===== src/rtl/dff_pipe_pkg.sv =====
`default_nettype none
// ============================================================================
//  Module      : dff_pipe_pkg
//  Description : Shared helpers for the elastic register pipeline. Provides
//                a constant ceil(log2) function and the occupancy-width
//                derivation that the FIFOs reuse.
//  Revision    : 1.0 - initial release
// ============================================================================
package dff_pipe_pkg;

    // ceil(log2(value)); returns 0 for value <= 1.
    function automatic int clog2(input int value);
        int result;
        result = 0;
        for (int i = 0; i < 31; i++) begin
            if ((1 << i) < value) begin
                result = i + 1;
            end
        end
        return result;
    endfunction

    // Bits needed to count 0..depth inclusive.
    function automatic int occ_width(input int depth);
        return clog2(depth + 1);
    endfunction

endpackage
`default_nettype wire


===== src/rtl/dff_pipe_stage.sv =====
`default_nettype none
// ============================================================================
//  Module      : dff_pipe_stage
//  Description : One elastic stage: a valid bit plus a data register. The
//                stage can load whenever it is empty or the stage after it
//                is draining, which lets bubbles collapse under stall.
//  Revision    : 1.0 - initial release
// ============================================================================
module dff_pipe_stage #(
    parameter int               WIDTH       = 8,
    parameter logic [WIDTH-1:0] RESET_VALUE = '0
) (
    input  logic             clk,
    input  logic             rst,
    input  logic             flush,
    input  logic             prev_valid,
    input  logic [WIDTH-1:0] prev_data,
    input  logic             next_ready,
    output logic             ready,
    output logic             valid,
    output logic [WIDTH-1:0] data
);

    logic             r_valid;
    logic [WIDTH-1:0] r_data;

    // Empty stage always accepts; a full one only if it drains this cycle.
    assign ready = !r_valid || next_ready;
    assign valid = r_valid;
    assign data  = r_data;

    // Valid bit: flush clears it regardless of any pending load.
    always_ff @(posedge clk or posedge rst) begin
        if (rst) begin
            r_valid <= 1'b0;
        end else if (flush) begin
            r_valid <= 1'b0;
        end else if (ready) begin
            r_valid <= prev_valid;
        end
    end

    // Data register: only ever loads from a valid predecessor, so the
    // output data stays put whenever nothing valid is moving in.
    always_ff @(posedge clk or posedge rst) begin
        if (rst) begin
            r_data <= RESET_VALUE;
        end else if (ready && prev_valid) begin
            r_data <= prev_data;
        end
    end

endmodule
`default_nettype wire


===== src/rtl/dff_pipe.sv =====
`default_nettype none
// ============================================================================
//  Module      : dff_pipe
//  Description : Parametrised elastic register pipeline of DEPTH stages with
//                valid/ready flow control, collapsing bubbles, synchronous
//                flush and a combinational occupancy count.
//  Revision    : 1.0 - initial release
// ============================================================================
module dff_pipe
    import dff_pipe_pkg::*;
#(
    parameter int               WIDTH       = 8,
    parameter int               DEPTH       = 4,
    parameter logic [WIDTH-1:0] RESET_VALUE = '0,
    parameter int               OCC_W       = occ_width(DEPTH)
) (
    input  logic             clk,
    input  logic             rst,
    input  logic             flush,
    input  logic             in_valid,
    output logic             in_ready,
    input  logic [WIDTH-1:0] in_data,
    output logic             out_valid,
    input  logic             out_ready,
    output logic [WIDTH-1:0] out_data,
    output logic [OCC_W-1:0] occupancy
);

    logic [DEPTH-1:0] w_valid;
    logic [WIDTH-1:0] w_data [DEPTH];
    logic [OCC_W-1:0] w_occ;

    // Stage 0 faces the input, stage DEPTH-1 faces the output. The ready
    // chain is kept as one scalar per stage so it runs purely combinationally
    // from out_ready back to the input.
    generate
        for (genvar s = 0; s < DEPTH; s++) begin : g_stage
            logic             w_ready;
            logic             w_next_ready;
            logic             w_prev_valid;
            logic [WIDTH-1:0] w_prev_data;

            if (s == 0) begin : g_head
                // Flushed input words never enter the pipe.
                assign w_prev_valid = in_valid && !flush;
                assign w_prev_data  = in_data;
            end else begin : g_body
                assign w_prev_valid = w_valid[s-1];
                assign w_prev_data  = w_data[s-1];
            end

            if (s == DEPTH - 1) begin : g_tail
                assign w_next_ready = out_ready;
            end else begin : g_inner
                assign w_next_ready = g_stage[s+1].w_ready;
            end

            dff_pipe_stage #(
                .WIDTH       (WIDTH),
                .RESET_VALUE (RESET_VALUE)
            ) u_stage (
                .clk        (clk),
                .rst        (rst),
                .flush      (flush),
                .prev_valid (w_prev_valid),
                .prev_data  (w_prev_data),
                .next_ready (w_next_ready),
                .ready      (w_ready),
                .valid      (w_valid[s]),
                .data       (w_data[s])
            );
        end
    endgenerate

    // Popcount of the stage valid bits.
    always_comb begin
        w_occ = '0;
        for (int s = 0; s < DEPTH; s++) begin
            w_occ = w_occ + OCC_W'(w_valid[s]);
        end
    end

    assign in_ready  = g_stage[0].w_ready && !flush;
    assign out_valid = w_valid[DEPTH-1];
    assign out_data  = w_data[DEPTH-1];
    assign occupancy = w_occ;

endmodule
`default_nettype wire

===== config.mk =====
export PLATFORM = asap7
export DESIGN_NAME = dff_pipe
export DESIGN_NICKNAME = d
export VERILOG_FILES = /design/src/rtl/dff_pipe_pkg.sv /design/src/rtl/dff_pipe_stage.sv /design/src/rtl/dff_pipe.sv
export SDC_FILE = /design/constraint.sdc
export NUM_CORES = 1
export LEC_CHECK = 0
export ABC_AREA = 1
export BUFFER_PORTS_ARGS = -buffer_cell BUFx2_ASAP7_75t_R
export CAP_MARGIN = 20
export CORE_MARGIN = 1
export CORE_UTILIZATION = 55
export CORNER = WC
export DETAILED_ROUTE_END_ITERATION = 16
export GPL_ROUTABILITY_DRIVEN = 0
export PLACE_DENSITY = 0.78
export SYNTH_ARGS = -nofsm -noshare
export SYNTH_HDL_FRONTEND = slang
export SYNTH_SLANG_ARGS = --single-unit

===== constraint.sdc =====
# times in ps, capacitances in fF
create_clock -name clk -period 720 [get_ports clk]
set_input_delay 36 -clock clk [delete_from_list [all_inputs] [get_ports clk]]
set_output_delay 36 -clock clk [all_outputs]
set_load 3 [all_outputs]

# [Yosys cells after proc, flatten, opt, wreduce, memory -nomap -nowiden]
# Cells that the tools add are included.
[word_totals] regBits=36 latchBits=0 mem_bits_rw=0 rom_bits=0 inputBits=13 out_inout_bits=13 n_memories=0
[classes] n_addsub=3 n_mul=0 n_div=0 order_cmp=0 n_eq_ne=0 shifts=0 muxes=8 bitwise=0 n_reduce_logical=19
[op_table] cell="$mux W1" n=8
[op_table] cell="$reduce_bool A2 Y1" n=4
[op_table] cell="$logic_and A1 B1 Y1" n=6
[op_table] cell="$logic_not A1 Y1" n=5
[op_table] cell="$logic_or A1 B1 Y1" n=4
[op_table] cell="$add A2 B1 Y3" n=1
[op_table] cell="$add A3 B1 Y3" n=1
[op_table] cell="$add A1 B1 Y2" n=1

# [Logic depth before layout (Yosys ltp)]
[depth] word_depth=7 ltp_mapped=6

# [Hierarchy]
# A second synthesis with hierarchy kept.
[hier_totals] cells_unflattened=210 area_unflattened_um2=27.964
[by_module_without_submodules] mod="dff_pipe_stage" n_inst=4 cells_per_inst=49 area_each_um2=6.648
[by_module_without_submodules] mod="dff_pipe" n_inst=1 cells_per_inst=14 area_each_um2=1.371

# [Worst setup path after synthesis]
# No wires, ideal clock.
[synth_path] path_kind="flip-flop to flip-flop" start="register g_stage[3].u_stage.r_valid" end="register g_stage[1].u_stage.r_data[0]" setup_ps=37.1 arrival_time_ps=318.8 required_time_ps=682.9 slack_ps=364.1 path_stages_with_launch=7 n_path_buf=1 synth_period_minus_slack_ps=355.9 cell_sequence="DFFASRHQNx1 -> NOR2x2 -> NAND2x2 -> BUFx6f -> OAI21x1 -> NAND2x1 -> NAND2x1"
[synth_between] elab_chain_cells=5
[synth_rtl] item="start: declaration" line="dff_pipe_stage.sv:24" rtl="logic r_valid;"
[synth_rtl] item="start signal: assignment" line="dff_pipe_stage.sv:39" rtl="r_valid <= prev_valid;"
[synth_rtl] item="$logic_not A1 Y1" line="dff_pipe_stage.sv:28" rtl="assign ready = !r_valid || next_ready;"
[synth_rtl] item="$logic_or A1 B1 Y1 (3 in series)" line="dff_pipe_stage.sv:28"
[synth_rtl] item="$logic_and A1 B1 Y1" line="dff_pipe_stage.sv:48" rtl="end else if (ready && prev_valid) begin"
[synth_rtl] item="end signal: assignment" line="dff_pipe_stage.sv:49" rtl="r_data <= prev_data;"
[synth_rtl] item="end: declaration" line="dff_pipe_stage.sv:25" rtl="logic [WIDTH-1:0] r_data;"
# No other way between the ends.
# A chain may end at the register's enable or synchronous reset.

# [Final worst setup path]
[layout_path] start="register g_stage[3].u_stage.r_valid" end="output port in_ready"
[layout_between] elab_chain_cells=6
[layout_rtl] item="$logic_not A1 Y1" line="dff_pipe_stage.sv:28"
[layout_rtl] item="$logic_or A1 B1 Y1 (4 in series)" line="dff_pipe_stage.sv:28"
[layout_rtl] item="$logic_and A1 B1 Y1" line="dff_pipe.sv:83" rtl="assign in_ready = g_stage[0].w_ready && !flush;"
[layout_rtl] item="end: declaration" line="dff_pipe.sv:21" rtl="output logic in_ready,"
# No other way between the ends.

==> metrics.md <==
| Metric | Value |
|---|---|
| Status | finished, final reports clean |
| Vias in the first global route | 1481 |
| Nets@finish | 265 |
| Worst path bufs/invs | 1 |
| Slew Limit Headroom | 28.3% |
| Synthesized flop and latch total | 36 |
| Placed cell count | 281 |
| Pwr dens | 3360 nW/um^2 |
| RSZ-0062 raised after global routing | no |
| MaxCap Viol Count | 0 |
| Most common cell after layout, fill and taps aside | NAND2x1 |
| Yosys top cell area share | 53.7% |
| Share of cells above drive strength 1 | 21.8% |
| Least-Margin Pin Slew | 229 ps |
| DRT Pass-1 Iters | 4 |
| Mean number of vias per cell | 4.92 |
| Core area | 43.7 sq um |
| Crit Path Max Fanout | 5 |
| CP endpoint kind | output pin |
| Die Y | 8.80 um |
| Clock slew at reported path FFs | 47 ps |
| Root Driver | BUFx2 |
| Residual DRC count | 0 |
| Detailed Place HPWL | 236 um |
| Hold Violations, Final | 0 |
| Starting density of the core | 58.1% |
| Distinct cells, synth | 23 |
| Setup TNS | 0 ps |
| Drt total wl | 308 um |
| Die Wd | 8.80 um |
| First-pass GRT wire length | 588 um |
| N_diodes | 0 |
| Cell at the slowest stage of the critical path | DFFASRHQNx1 |
| Port buffer count | 25 |
| Total track usage | 5.87% |
| Final critical-path required period | 428 ps |
| Synth area leaders | DFFASRHQNx1 (54%), NAND2x1 (17%), AO21x1 (6.2%) |
| Die Area | 77.4 sq um |
| Max Freq | 2.34 GHz |
| Setup bufs post-CTS | 0 |
| Clock latency on the worst-skew pair | 76 ps |
| Skew final | 6.68 ps |
| Final cell count without fillers | 300 |
| Synthesized area per cell | 0.144 sq um |
| Yosys warns | 1 |
| Synth area leader | DFFASRHQNx1 |
| Worst EP required | 684 ps |
| CP Class | flop to output pin |
| Slowest stage delay, CP | 139 ps |
| CTS Buffer Depth | 2 |
| Worst EP arrival | 392 ps |
| Peak VDD IR | 0.816 mV |
| P_leak | 251 nW |
| Mapped Area | 25.4 sq um |
| P&R area growth vs syn | 23.0% |
| Largest net degree at the start of global routing | 37 |
| Combinational share of power | 26.8% |
| Hold Crit Class | input pin to async pin |
| Clock tree from TritonCTS | done |
| Setup violators final | 0 |
| CTS Buf Count | 5 |
| Clk pwr share | 24.6% |
| Post-synthesis sequential area ratio | 53.7% |
| Worst Setup Start Kind | flop |
| Switching Fraction | 32.9% |
| Row count | 24 |
| Post-route ant nets | 0 |
| Routed len/inst | 1.03 um |
| Cells after synthesis | 177 |
| Sequential power share | 48.6% |
| Cell family with most CP delay | simple AND/OR/NAND/NOR gates |
| Switching power | 34.6 uW |
| CTS sink cnt | 36 |
| Period utilisation layout | 59.4% |
| Slew Viols, Final | 0 |
| Worst-path cell chain | NOR3x1 > NAND2x1 > AND2x2 > BUFx2 |
| Vias | 1477 |
| Int Pwr | 70.3 uW |
| CTS HTree Levels | 2 |
| Most frequent cells in the layout | NAND2x1 (50), BUFx2 (42), DFFASRHQNx1 (36), TIEHIx1 (36), INVx1 (31) |
| Congestion Overflow GR | 0 |
| I/O Pins | 26 |
| Starting DRT DRC Count | 38 |
[stage by stage]
| step | instance area, sq um | total power, mW | utilization (%) | setup WS, ps | hold slack, ps |
|---|---|---|---|---|---|
| after floorplan | 27.0 | 0.0737 | - | 364 | 24.9 |
| final | 31.3 | 0.105 | 71.5 | 292 | 7.40 |
| after CTS | 31.3 | 0.106 | 71.5 | 289 | 5.98 |
| after global placement | 29.8 | 0.0796 | 68.1 | 360 | 57.5 |
| after global routing | 31.3 | 0.110 | 71.5 | 273 | 2.51 |
| after detailed placement | 29.8 | 0.0799 | 68.1 | 355 | 58.2 |
[cells in the mapped netlist (all sizes together)]
cell / number
TIEHI: 1
AO21: 18
XNOR2: 1
FA: 1
NOR3: 1
BUF: 4
XOR2: 1
AND3: 1
INV: 34
OAI21: 10
OA21: 2
AND2: 2
DFFASRHQN: 36
NOR2: 11
NAND2: 51
AOI21: 3
[sequential cells by signal, indices dropped and copies added, names as in the netlist]
name,flops
g_stage.u_stage.data,32
g_stage.u_stage.valid,4
[path summary, 6_finish.rpt]
| check | startpoint | to | slack [ps] | cells after the start |
|---|---|---|---|---|
| min in group clk | in_data[7] | g_stage[0].u_stage.data[7] | 10 | 4 |
| setup / recovery | g_stage[3].u_stage.valid | in_ready | 292 | 4 |
| max in group asynchronous | rst | g_stage[0].u_stage.valid | 654 | 2 |
| setup reg to reg | g_stage[3].u_stage.valid | g_stage[0].u_stage.data[5] | 349 | 4 |
| hold reg to reg | g_stage[1].u_stage.data[4] | g_stage[2].u_stage.data[4] | 73 | 1 |
| hold / removal | rst | g_stage[2].u_stage.valid | 7 | 2 |
[power groups by stage]
| stage | combinational, mW | sequential, mW | clock, mW |
|---|---|---|---|
| 2_1_floorplan | 0.0219 | 0.0519 | 0 |
| 3_3_place_gp | 0.0275 | 0.0521 | 0 |
| 3_5_place_dp | 0.0275 | 0.0523 | 0 |
| 4_1_cts | 0.0285 | 0.0512 | 0.0266 |
| 5_1_grt | 0.0301 | 0.0516 | 0.0279 |
| 6_report | 0.0282 | 0.0511 | 0.0258 |
[cell type report]
type | instances | area [sq um]
Clock inverter | 1 | 0.0729
Tap cell | 48 | 1.40
Clock buffer | 7 | 0.642
Fill cell | 246 | 12.5
Timing Repair Buffer | 36 | 2.62
Multi-Input combinational cell | 102 | 9.78
Inverter | 34 | 1.55
Sequential cell | 36 | 13.6
Tie cell | 36 | 1.57
[kinds of logic after synthesis]
logic type      share of synthesized area [%]
simple gates                             23.5
flops                                    53.7
compound gates                           13.0
xor+xnor                                 1.26
buf+inv                                  7.68
fa+ha+maj                               0.803
other cells                             0.172
[metal layers]
metal  GRT usage [%]  up-vias  routed length (um)
M7                 0        -                   0
M2              11.4      776                 114
M3              11.7       48                 151
M1                 -      636                   -
M6                 0        0                   0
M5              2.36        0                  13
M4              3.38       17                  28
[what timing repair did]
action / in CTS / in global routing
endpoints found under the hold margin: 10 / 0
hold buffers: 11 / 0
resized for setup: 0 / 0
No activity file was read; power rests on OpenSTA's default activity.
